--- src/rtl/audio_note_sequencer.sv ---
// Tempo-driven 16-step note scheduler feeding the square-wave tone generator.
// Latency: note/octave/step/strobe register on the same edge the FSM enters NOTE; gate/busy decode from state.
// No backpressure: the sequencer free-runs on the tempo tick; enable low stops it on the next edge.
//
// Ports:
//   clk, rst_n       clock, asynchronous active-low reset
//   enable           1 = play, 0 = stop at the next edge
//   audio_select[1:0] pattern: 0 chromatic up, 1 chromatic down, 2 arpeggio, 3 silence
//   note[3:0]        semitone within octave (0..11)
//   octave[2:0]      octave index (0..5)
//   gate             tone generator should sound
//   note_strobe      one-cycle pulse when note/octave/step take a new value
//   step[3:0]        current pattern step
//   busy             sequencer is not idle
module audio_note_sequencer #(
    parameter int TICK_DIV   = 1500000,
    parameter int NOTE_TICKS = 8,
    parameter int GAP_TICKS  = 1,
    parameter int BASE_OCT   = 1
) (
    input  logic       clk,
    input  logic       rst_n,
    input  logic       enable,
    input  logic [1:0] audio_select,
    output logic [3:0] note,
    output logic [2:0] octave,
    output logic       gate,
    output logic       note_strobe,
    output logic [3:0] step,
    output logic       busy
);

    localparam int DIV_W = $clog2(TICK_DIV);
    localparam int TCK_W = $clog2(NOTE_TICKS);

    typedef enum logic [1:0] {
        IDLE = 2'd0,
        NOTE = 2'd1,
        GAP  = 2'd2
    } state_t;

    state_t             state_q, state_d;
    logic [DIV_W-1:0]   div_q, div_d;
    logic [TCK_W-1:0]   tcnt_q, tcnt_d;
    logic [3:0]         step_q, step_d;
    logic [3:0]         note_q, note_d;
    logic [2:0]         oct_q, oct_d;
    logic               strobe_q, strobe_d;

    logic               tick;
    logic [3:0]         entry_step;
    logic [4:0]         arp_base;
    logic [4:0]         semi;
    logic [3:0]         map_note;
    logic [1:0]         oct_inc;
    logic [3:0]         oct_sum;
    logic [2:0]         map_oct;

    assign tick = (div_q == DIV_W'(TICK_DIV - 1));

    // Step that the next NOTE entry will present: a fresh start from IDLE
    // always begins at step 0, otherwise advance (wrapping 15 -> 0).
    assign entry_step = (state_q == IDLE) ? 4'd0 : step_q + 4'd1;

    // Semitone for the entry step, using the live select since it is only
    // consumed at a note boundary.
    always_comb begin
        arp_base = 5'd0;
        semi     = 5'd0;
        case (entry_step[1:0])
            2'd0:    arp_base = 5'd0;
            2'd1:    arp_base = 5'd4;
            2'd2:    arp_base = 5'd7;
            default: arp_base = 5'd12;
        endcase
        case (audio_select)
            2'd0:    semi = {1'b0, entry_step};
            2'd1:    semi = {1'b0, 4'd15 - entry_step};
            default: semi = arp_base + (entry_step[2] ? 5'd12 : 5'd0);
        endcase
    end

    // Semitone range is 0..24, so two compare/subtract stages cover it.
    always_comb begin
        map_note = 4'd0;
        oct_inc  = 2'd0;
        if (semi >= 5'd24) begin
            map_note = 4'(semi - 5'd24);
            oct_inc  = 2'd2;
        end else if (semi >= 5'd12) begin
            map_note = 4'(semi - 5'd12);
            oct_inc  = 2'd1;
        end else begin
            map_note = semi[3:0];
            oct_inc  = 2'd0;
        end
        oct_sum = 4'(BASE_OCT) + {2'b00, oct_inc};
        map_oct = (oct_sum > 4'd5) ? 3'd5 : oct_sum[2:0];
    end

    always_comb begin
        state_d  = state_q;
        div_d    = div_q;
        tcnt_d   = tcnt_q;
        step_d   = step_q;
        note_d   = note_q;
        oct_d    = oct_q;
        strobe_d = 1'b0;

        case (state_q)
            IDLE: begin
                if (enable && audio_select != 2'd3) begin
                    state_d  = NOTE;
                    div_d    = '0;
                    tcnt_d   = '0;
                    step_d   = entry_step;
                    note_d   = map_note;
                    oct_d    = map_oct;
                    strobe_d = 1'b1;
                end
            end
            NOTE: begin
                div_d = tick ? '0 : div_q + 1'b1;
                if (tick) begin
                    if (tcnt_q == TCK_W'(NOTE_TICKS - GAP_TICKS - 1)) begin
                        state_d = GAP;
                        tcnt_d  = '0;
                    end else begin
                        tcnt_d = tcnt_q + 1'b1;
                    end
                end
            end
            GAP: begin
                div_d = tick ? '0 : div_q + 1'b1;
                if (tick) begin
                    if (tcnt_q == TCK_W'(GAP_TICKS - 1)) begin
                        tcnt_d = '0;
                        div_d  = '0;
                        if (audio_select == 2'd3) begin
                            state_d = IDLE;
                        end else begin
                            state_d  = NOTE;
                            step_d   = entry_step;
                            note_d   = map_note;
                            oct_d    = map_oct;
                            strobe_d = 1'b1;
                        end
                    end else begin
                        tcnt_d = tcnt_q + 1'b1;
                    end
                end
            end
            default: state_d = IDLE;
        endcase

        // Stop overrides everything; displayed note/step are held.
        if (!enable) begin
            state_d  = IDLE;
            div_d    = '0;
            tcnt_d   = '0;
            step_d   = step_q;
            note_d   = note_q;
            oct_d    = oct_q;
            strobe_d = 1'b0;
        end
    end

    always_ff @(posedge clk or negedge rst_n) begin
        if (!rst_n) begin
            state_q  <= IDLE;
            div_q    <= '0;
            tcnt_q   <= '0;
            step_q   <= 4'd0;
            note_q   <= 4'd0;
            oct_q    <= 3'd0;
            strobe_q <= 1'b0;
        end else begin
            state_q  <= state_d;
            div_q    <= div_d;
            tcnt_q   <= tcnt_d;
            step_q   <= step_d;
            note_q   <= note_d;
            oct_q    <= oct_d;
            strobe_q <= strobe_d;
        end
    end

    assign note        = note_q;
    assign octave      = oct_q;
    assign step        = step_q;
    assign note_strobe = strobe_q;
    assign gate        = (state_q == NOTE);
    assign busy        = (state_q != IDLE);

endmodule

--- config.mk ---
export PLATFORM = ihp-sg13g2
export DESIGN_NAME = audio_note_sequencer
export DESIGN_NICKNAME = d
export VERILOG_FILES = /design/src/rtl/audio_note_sequencer.sv
export SDC_FILE = /design/constraint.sdc
export NUM_CORES = 1
export LEC_CHECK = 0
export BUFFER_PORTS_ARGS = -buffer_cell sg13g2_buf_2
export CAP_MARGIN = 20
export CORE_ASPECT_RATIO = 0.5
export CORE_MARGIN = 20
export CORE_UTILIZATION = 45
export DETAILED_ROUTE_END_ITERATION = 8
export GPL_ROUTABILITY_DRIVEN = 0
export SYNTH_ARGS = -nofsm -noshare
export SYNTH_HDL_FRONTEND = slang
export SYNTH_SLANG_ARGS = --single-unit
--- constraint.sdc ---
create_clock -name clk -period 2.75 [get_ports clk]
set_input_delay 0.1375 -clock clk [delete_from_list [all_inputs] [get_ports clk]]
set_output_delay 0.1375 -clock clk [all_outputs]
set_load 0.03 [all_outputs]
Word-level counts from Yosys, hierarchy flattened
Cells that the tools add are included.
{ "classes": {"mux": 51, "add_sub_neg": 8, "reduce_logical": 11, "eq_ne": 19, "magnitude_cmp": 3} }
{ "ops": {"columns": ["cell", "count"], "rows": [
  ["21-bit two-way mux", 5],
  ["21-bit one-hot mux with 3 select lines", 1],
  ["4-bit two-way mux", 12],
  ["3-bit two-way mux", 11],
  ["21-bit by 1-bit adder with 21-bit output (second input constant)", 1],
  ["21-bit equality test (second input constant)", 1],
  ["4-bit one-hot mux with 2 select lines", 2],
  ["2-bit two-way mux", 7],
  ["4-bit one-hot mux with 3 select lines", 1],
  ["5-bit one-hot mux with 2 select lines", 1],
  ["3-bit by 2-bit inequality test with 1-bit output (second input constant)", 3],
  ["3-bit one-hot mux with 3 select lines", 1],
  ["2-bit inequality test (second input constant)", 4],
  ["4-bit subtractor (second input constant)", 2],
  ["1-bit two-way mux", 7],
  ["2-bit by 1-bit equality test with 1-bit output (second input constant)", 3],
  ["2-bit equality test (second input constant)", 3],
  ["2-bit zero test", 3],
  ["3-bit inequality test (second input constant)", 2],
  ["2-bit one-hot mux with 3 select lines", 1],
  ["3-bit one-hot mux with 2 select lines", 1],
  ["6-bit AND reduction", 1],
  ["5-bit by 4-bit adder with 5-bit output", 1],
  ["5-bit by 4-bit greater-or-equal comparator with 1-bit output (second input constant)", 1],
  ["16 further kinds", 17]
]} }
{ "word_totals": {"word_cells": 99, "ff_bits": 38, "input_bits": 5} }

Longest topological paths before layout
Gate-level depths: netlist of the first run.
{ "depth": {"word_depth": 16, "depth_mapped": 8} }

Least setup slack after synthesis of the first run
Ideal clock, no wire load.
{ "synth_path": {"path_type": "reg2reg", "from": "register div_q[11]", "to": "register note_q[0], in the netlist note[0]", "arrival_ns": 1.114, "required_time_ns": 2.631, "setup_slack_ns": 1.517, "path_buffers": 0, "stages_incl_launch_ff": 6, "synth_period_minus_slack_ns": 1.233, "path_cell_list": "dfrbpq_1 -> or4_1 -> nor4_2 -> a21o_2 -> nand2_2 -> mux2_1"} }
{ "synth_between": {"elab_chain_len": 3} }
{ "synth_rtl": {"columns": ["element", "line", "rtl"], "rows": [
  ["from (decl)", "43", "logic [DIV_W-1:0] div_q, div_d;"],
  ["from (signal assigned)", "179", "div_q <= div_d;"],
  ["21-bit equality test", "59", "assign tick = (div_q == DIV_W'(TICK_DIV - 1));"],
  ["2-bit inequality test (no source line)", null, null],
  ["6-bit AND reduction (no source line)", null, null],
  ["to (signal assigned)", "182", "note_q <= note_d;"],
  ["to (decl)", "46", "logic [3:0] note_q, note_d;"]
]} }
Every way passes these cells.
A chain may end at the register's enable or synchronous reset.

Worst setup path in the final report of the first run
{ "layout_path": {"from": "register div_q[2]", "to": "register note_q[1], in the netlist note[1]"} }
Same word-level chain as after synthesis.

==> results.toml, run 1 <==
[routing]
post-route-drc-count = 0
wl_per_cell_um = 25.22
viasPerCell = 6.739
drt_iter0_drc = 89
via_count = 2116
wl_metal4_um = 182
top_layer_used = "Metal4"
drt_pre_antenna_iters = 4
totalWireLength_um = 7918
metal3_length_um = 3850
detail-route-antenna-nets = 0
wl_metal2_um = 3884

[placement]
dp_hpwl_um = 5995
port_buffers = 17
pre_cts_ws_ps = 1297

[clock_network]
postCtsSetupBuffers = 0
ctsResizeCount = 0
cts_htree_levels = 3
clockBufferDepth = 2
clk_pin_slew_worst_paths_ps = 40
cts_tree = "built"
cts-root-buf = "buf_4"
cts_sinks = 37
hold_buffers = 0
cts_buffers = 9
insertion_delay_ps = 230

[layout]
area_growth_pct = 7.484
n_antenna_cell = 0
nets = 318
drive_gt1_frac = 0.1146
fillers = 511

[sta]
final-setup-viol-count = 0
drv_slew = 0
hold_violations = 0
worst_slack_ps = 1280
period_share = 0.5344
tns_ps = 0
finalClockSkew_ps = 6.592
max_slew_margin = 0.8240
worst_pin_slew_ps = 441.2
rsz0062_at_grt = "false"
fmax_ghz = 0.6804
drv_fanout = 0
final.min_clock_period_ps = 1470

[die]
tap_cells = 0
die_x_um = 176.9
dieArea_sq_um = 19190
start_util = 0.4816
num_io_pins = 19
core-area_sq_um = 8760
die_y_um = 108.5
rows = 17

[critical_path]
crit_required_ps = 2860
arrival_ps = 1580
crit_type = "reg2reg"
endpoint_kind = "register"
crit_fanout = 8
worstSetupStartpointType = "register"

[grt]
grt_usage = 0.05776
grt_pass1_vias = 2126
antenna_found_initial = 0
grt_pass1_wl_um = 13050
grt_max_degree = 9
grt_overflow = 0

[run_status]
status = "finished clean"

[synthesis]
synthCells = 280
yosys_warnings = 1
ys_ff_latch = 37
yosysSeqAreaShare = 0.4297
synth.avg_cell_area_sq_um = 15.07
syn_area_sq_um = 4218
yosys_most_used_dff = "dfrbpq_1"
syn_nets = 285
synth_cell_types = 35

[flow_run]
maxCapViolCount = 0

[power]
p_leak_nw = 280.8
power_density_nw_per_um2 = 287.0
vdd_drop_max_uv = 4405

[hold_path]
worstHoldPathType = "in2async"
## cells in the mapped netlist (all sizes together), types with 4 or more instances
| cell type | instances | area [sq um] |
|---|---|---|
| dfrbpq | 37 | 1813 |
| buf | 9 | 87.09 |
| nor3 | 5 | 52.62 |
| xnor2 | 4 | 58.06 |
| nand3b | 8 | 101.6 |
| nor2 | 17 | 130.6 |
| nor4 | 5 | 76.20 |
| and2 | 6 | 54.43 |
| mux2 | 9 | 163.3 |
| nand4 | 13 | 141.5 |
| nand3 | 19 | 172.4 |
| or3 | 9 | 116.1 |
| nand2b | 7 | 63.50 |
| nand2 | 23 | 170.6 |
| a21oi | 24 | 223.2 |
| a21o | 8 | 103.4 |
| and3 | 4 | 50.80 |
| o21ai | 39 | 353.8 |
| inv | 18 | 99.79 |
## cell families after synthesis
| logic type | count (synthesis) | synth area share |
|---|---|---|
| multiplexers | 9 | 0.03871 |
| flip-flops | 37 | 0.4297 |
| other | 1 | 0.001720 |
| XOR/XNOR | 6 | 0.02065 |
| AO/OA/AOI/OAI | 77 | 0.1793 |
| buffers and inverters | 27 | 0.04430 |
| AND/OR/NAND/NOR | 123 | 0.2856 |
## flip-flops by register name, summed over array words and instances (netlist names)
register,cells
div_q,21
note,4
note_strobe,1
octave,2
state_q,2
step,4
tcnt_q,3
## cell usage in the layout (no fill, tap or decap), drive strengths merged, types with 2 or more instances in the layout
| cell | count |
|---|---|
| mux2 | 9 |
| nand2b | 7 |
| nor3 | 5 |
| nor4 | 5 |
| inv | 21 |
| o21ai | 39 |
| or4 | 2 |
| and2 | 6 |
| nor2b | 2 |
| dfrbpq | 37 |
| nand2 | 23 |
| or2 | 3 |
| a21o | 8 |
| buf | 40 |
| a221oi | 3 |
| nor2 | 17 |
| or3 | 9 |
| and3 | 4 |
| xor2 | 2 |
| a21oi | 24 |
| xnor2 | 4 |
| nand4 | 13 |
| nand3 | 19 |
| a22oi | 3 |
| nand3b | 8 |
## cell type report
type	instances	area, sq um	area share
Multi-Input combinational cell	215	2212	0.4878
Sequential cell	37	1813	0.3998
Timing Repair Buffer	31	255.8	0.05642
Clock buffer	9	130.6	0.02881
Inverter	18	99.79	0.02201
Clock inverter	3	16.33	0.003601
Tie cell	1	7.258	0.001601
## metrics by stage
| stage | instances | total power, mW | instance area [sq um] | hold WS (ps) | utilization |
|---|---|---|---|---|---|
| 2_1_floorplan | 280 | 0.9861 | 4218 | 234.5 | - |
| 3_3_place_gp | 302 | 1.060 | 4387 | 293.5 | 0.5008 |
| 3_5_place_dp | 302 | 1.063 | 4387 | 297.2 | 0.5008 |
| 4_1_cts | 314 | 1.312 | 4534 | 119.1 | 0.5176 |
| 5_1_grt | 314 | 1.358 | 4534 | 106.0 | 0.5176 |
| 6_report | 314 | 1.301 | 4534 | 126.9 | 0.5176 |
## path summary, 6_finish.rpt
path	from	end	slack, ps	depth (start not counted)
worst max-delay path	div_q[2]	note[1]	1280	5
worst min-delay path	rst_n	div_q[8]	130	1
worst max register to register	div_q[2]	note[1]	1280	5
worst min register to register	note[2]	note[2]	300	2
max in group asynchronous	rst_n	note[0]	1920	4
min in group clk	audio_select[1]	note[0]	200	3
## routing by layer
metal / vias to the layer above / track usage
Metal5: - / 0
Metal4: 0 / 0
Metal3: 51 / 0.09917
Metal2: 964 / 0.1357
Metal1: 1101 / -
## power breakdown
part	internal, mW	switching [mW]
logic	0.0845	0.150
clock network	0.123	0.126
registers	0.791	0.0271
total	0.998	0.303
## critical path: stages (launching register included)
cell and delay (ps):
dfrbpq_1 260, nand3_1 210, nor4_2 330, a21o_2 230
nand2_2 160, mux2_1 180
No activity file was read; power rests on OpenSTA's default activity.
==> run 2, diff against run 1 <==
--- a/config.mk
+++ b/config.mk
@@ -12,6 +12,7 @@
 export CORE_UTILIZATION = 45
 export DETAILED_ROUTE_END_ITERATION = 8
 export GPL_ROUTABILITY_DRIVEN = 0
+export PLACE_DENSITY = 0.66
 export SYNTH_ARGS = -nofsm -noshare
 export SYNTH_HDL_FRONTEND = slang
 export SYNTH_SLANG_ARGS = --single-unit
==> constraint.sdc (replaced) <==
create_clock -name clk -period 1.25 [get_ports clk]
set_input_delay 0.0625 -clock clk [delete_from_list [all_inputs] [get_ports clk]]
set_output_delay 0.0625 -clock clk [all_outputs]
set_load 0.03 [all_outputs]
==> results.toml, run 2 (synthesis gave the netlist of run 1 again) <==
[run_status]
status = "finished clean"

[grt]
grt_overflow = 0
grt_usage = 0.05940
grt_pass1_vias = 2222
antenna_found_initial = 0
grt_max_degree = 9
grt_pass1_wl_um = 13310

[placement]
dp_hpwl_um = 6266
pre_cts_ws_ps = -73.95
place_area_sq_um = 4679
port_buffers = 17
dp_cells = 341

[sta]
whs_ps = 75.65
rsz0062_at_grt = "true"
fmax_ghz = 0.8121
max_slew_margin = 0.9010
final-setup-viol-count = 0
drv_slew = 0
period_share = 0.9851
drv_fanout = 0
final.min_clock_period_ps = 1231
finalClockSkew_ps = 6.674
hold_violations = 0
worst_pin_slew_ps = 248.1
worst_slack_ps = 18.57

[layout]
largest_register_ffs = 21
layout_common_cells = "55 x buf_1, 39 x o21ai_1, 32 x buf_2"
regMostFlops = "div_q"
nets = 376
area_growth_pct = 20.04
drive_gt1_frac = 0.1720
fin_area_sq_um = 5064
final_cell_count_no_fill = 372
n_antenna_cell = 0
layout_commonest_cell = "buf_1"

[critical_path]
critical_path_buf_inv_count = 1
crit_family = "simple AND/OR/NAND/NOR gates"
worstSetupStartpointType = "register"
arrival_ps = 1340
endpoint_kind = "register"
r2r-start = "div_q[16]"
crit_fanout = 8
crit_type = "reg2reg"
cp_cell_sequence = "or4_1, nor4_2, buf_2, a21o_2, nand2_2, mux2_1"
slowest_delay_ps = 220
crit_slowest_cell = "or4_1"
crit_required_ps = 1360
crit_start = "div_q[16]"

[die]
core-area_sq_um = 8760
rows = 17
start_util = 0.4816
tap_cells = 0
die_y_um = 108.5
num_io_pins = 19
dieArea_sq_um = 19190
die_x_um = 176.9

[routing]
wl_metal2_um = 4238
detail-route-antenna-nets = 0
via_count = 2309
drt_iter0_drc = 181
totalWireLength_um = 8208
top_layer_used = "Metal4"
wl_per_cell_um = 22.06
viasPerCell = 6.207
metal3_length_um = 3737
post-route-drc-count = 0
drt_pre_antenna_iters = 4
wl_metal4_um = 231

[clock_network]
cts_tree = "built"
insertion_delay_ps = 230
cts_htree_levels = 3
clockBufferDepth = 2
cts-root-buf = "buf_4"
clk_pin_slew_worst_paths_ps = 40
hold_buffers = 0
cts_buffers = 9
cts_sinks = 37

[hold_path]
worstHoldPathType = "in2async"

[power]
p_leak_nw = 253.4
power_density_nw_per_um2 = 572.9
vdd_drop_max_uv = 8910

[flow_run]
maxCapViolCount = 0
## run 2: cell types whose count changed in the layout (fill, tap and decap cells not counted), sizes merged
cell	previous run	this run
buf	40	98
## run 2: final timing paths
kind / end / slack (ps) / depth (start not counted)
max in group asynchronous: div_q[17] / 890 / 2
hold reg to reg: octave[1] / 300 / 2
min in group clk: state_q[1] / 90 / 3
setup / recovery: step[0] / 20 / 6
setup reg to reg: step[0] / 20 / 6
hold / removal: state_q[0] / 80 / 1
## run 2: where the power goes
group	switching, mW	internal [mW]
sequential	0.0434	1.74
clock	0.283	0.271
combinational	0.354	0.208
## run 2: per-layer routing
metal / vias to the layer above / track usage
Metal3: 53 / 0.09700
Metal1: 1220 / -
Metal2: 1036 / 0.1460
Metal5: - / 0
Metal4: 0 / 0
## run 2: stage by stage
step,utilization,TNS (ps),power (mW)
3_3_place_gp,0.5342,-246.5,2.344
4_1_cts,0.5532,0,2.905
6_report,0.5781,0,2.901
5_1_grt,0.5781,-274.3,3.025
2_1_floorplan,-,0,2.169
3_5_place_dp,0.5342,-519.5,2.353
## run 2: worst register-to-register path: cells and delay by family (launching register included)
kind	cells	stage delay, ps
compound gates	1	140
buf+inv	1	130
flops	1	180
mux	1	180
simple gates	3	490
## run 2: cell type report
cell class | count | area, sq um
Clock buffer | 9 | 130.6
Timing Repair Buffer | 89 | 736.6
Fill cell | 489 | 3696
Tie cell | 1 | 7.258
Sequential cell | 37 | 1825
Multi-Input combinational cell | 215 | 2248
Inverter | 18 | 99.79
Clock inverter | 3 | 16.33
## run 2: timing repair
action	4_1_cts	5_1_grt
setup buffers	1	18
pin swaps	1	25
gates cloned	0	0
gates resized for setup	1	20
setup endpoints to repair	14	29
==> run 3, diff against run 2 <==
==> constraint.sdc (replaced) <==
create_clock -name clk -period 1.25 [get_ports clk]
set_input_delay 0.1875 -clock clk [delete_from_list [all_inputs] [get_ports clk]]
set_output_delay 0.1875 -clock clk [all_outputs]
set_load 0.03 [all_outputs]
==> results.toml, run 3 (synthesis gave the netlist of run 1 again) <==
[run_status]
status = "finished clean"

[clock_network]
cts_sinks = 37
cts_htree_levels = 3
cts-root-buf = "buf_4"
cts_tree = "built"
clockBufferDepth = 2
cts_buffers = 9
clk_pin_slew_worst_paths_ps = 40
insertion_delay_ps = 230

[routing]
via_count = 2287
viasPerCell = 6.283
totalWireLength_um = 8501
detail-route-antenna-nets = 0
wl_per_cell_um = 23.35
drt_pre_antenna_iters = 4
post-route-drc-count = 0
drt_iter0_drc = 186

[layout]
layout_commonest_cell = "buf_1"
largest_register_ffs = 21
fillers = 491
layout_common_cells = "48 x buf_1, 39 x o21ai_1, 29 x dfrbpq_1, 29 x buf_2, 23 x a21oi_1"
drive_gt1_frac = 0.1786
nets = 368
n_antenna_cell = 0
regMostFlops = "div_q"
final_cell_count_no_fill = 364
area_growth_pct = 19.18

[die]
die_x_um = 176.9
rows = 17
die_y_um = 108.5
core-area_sq_um = 8760
dieArea_sq_um = 19190
tap_cells = 0
start_util = 0.4816
num_io_pins = 19

[grt]
antenna_found_initial = 0
use_metal2 = 0.1488
grtUsagemetal3 = 0.09790
grt_max_degree = 9
grt_usage = 0.06073
gr-max-usage-layer = "Metal2"
grt_util_metal4 = 0.002103
grt_pass1_wl_um = 13740
grt_overflow = 0
grt_pass1_vias = 2282

[sta]
whs_ps = 203.3
tns_ps = 0
hold_violations = 0
worst_pin_slew_ps = 241.7
max_slew_margin = 0.9036
drv_fanout = 0
rsz0062_at_grt = "true"
period_share = 0.9786
fmax_ghz = 0.8175
drv_slew = 0
finalClockSkew_ps = 5.441
final.min_clock_period_ps = 1223
final-setup-viol-count = 0

[power]
power.total_mw = 2.907
p_leak_nw = 255.3
vdd_drop_max_uv = 8495
power_density_nw_per_um2 = 578.2

[critical_path]
cp_cell_sequence = "or4_1, nor4_2, buf_2, a21o_2, nand2_2, mux2_1"
arrival_ps = 1330
r2r-start = "div_q[11]"
crit_type = "reg2reg"
slowest_delay_ps = 210
endpoint_kind = "register"
r2r_slack_ps = 30
r2r-end = "note[1]"
ff2ff_path_depth = 6
crit_required_ps = 1360
crit_fanout = 8
crit_slowest_cell = "or4_1"
worstSetupStartpointType = "register"

[placement]
port_buffers = 17
dp_cells = 343
dp_hpwl_um = 6457

[hold_path]
worstHoldPathType = "in2async"

[flow_run]
maxCapViolCount = 0
==> run 3: critical path, delay by kind of cell (launching register included) <==
family	cells	cell delay, ps
multiplexers	1	170
buffers and inverters	1	140
AND/OR/NAND/NOR	3	470
flip-flops	1	180
AO/OA/AOI/OAI	1	140
==> run 3: layer usage <==
metal	vias to the layer above	part of all wire	routed length (um)
Metal1	1204	-	-
Metal2	1022	0.51	4361
Metal3	59	0.45	3794
Metal4	2	0.039	332
Metal5	-	0.0014	12
==> run 3: stage by stage <==
step / setup slack (ps) / area, sq um / utilization
final: 26.75 / 5028 / 0.5739
after global routing: -23.68 / 5028 / 0.5739
after CTS: 4.065 / 4879 / 0.5570
after detailed placement: -55.89 / 4712 / 0.5379
after global placement: -31.45 / 4712 / 0.5379
after floorplan: 16.72 / 4218 / -
==> run 3: what timing repair did <==
action,CTS,global route
gates resized for setup,1,22
pin swaps,1,20
hold buffers,0,0
endpoints found under the setup margin,15,27
setup buffers,1,8
==> run 3: power breakdown <==
part	internal, mW	switching [mW]	total [mW]
combinational	0.203	0.356	0.559
clock	0.271	0.291	0.562
sequential	1.74	0.0449	1.79
total	2.21	0.692	2.91
==> run 3: how the worst max path moves through the flow <==
stage	start	end	slack [ps]	cells past startpoint
6_report	div_q[11]	note[1]	30	6
5_1_grt	div_q[10]	note[3]	-20	6
4_1_cts	div_q[4]	div_q[14]	4	7
3_5_place_dp	div_q[11]	note[1]	-60	5
3_3_place_gp	div_q[10]	step[0]	-30	5
2_1_floorplan	div_q[11]	note[0]	20	5
==> run 3: final cells by class <==
| cell class | count | area [sq um] | share of cell area |
|---|---|---|---|
| clock buffers | 9 | 130.6 | 0.02598 |
| clock inverters | 3 | 16.33 | 0.003248 |
| inverters | 18 | 101.6 | 0.02021 |
| multi-input cells | 215 | 2248 | 0.4471 |
| flip-flops and latches | 37 | 1827 | 0.3634 |
| tie cells | 1 | 7.258 | 0.001444 |
| repair buffers | 81 | 696.7 | 0.1386 |
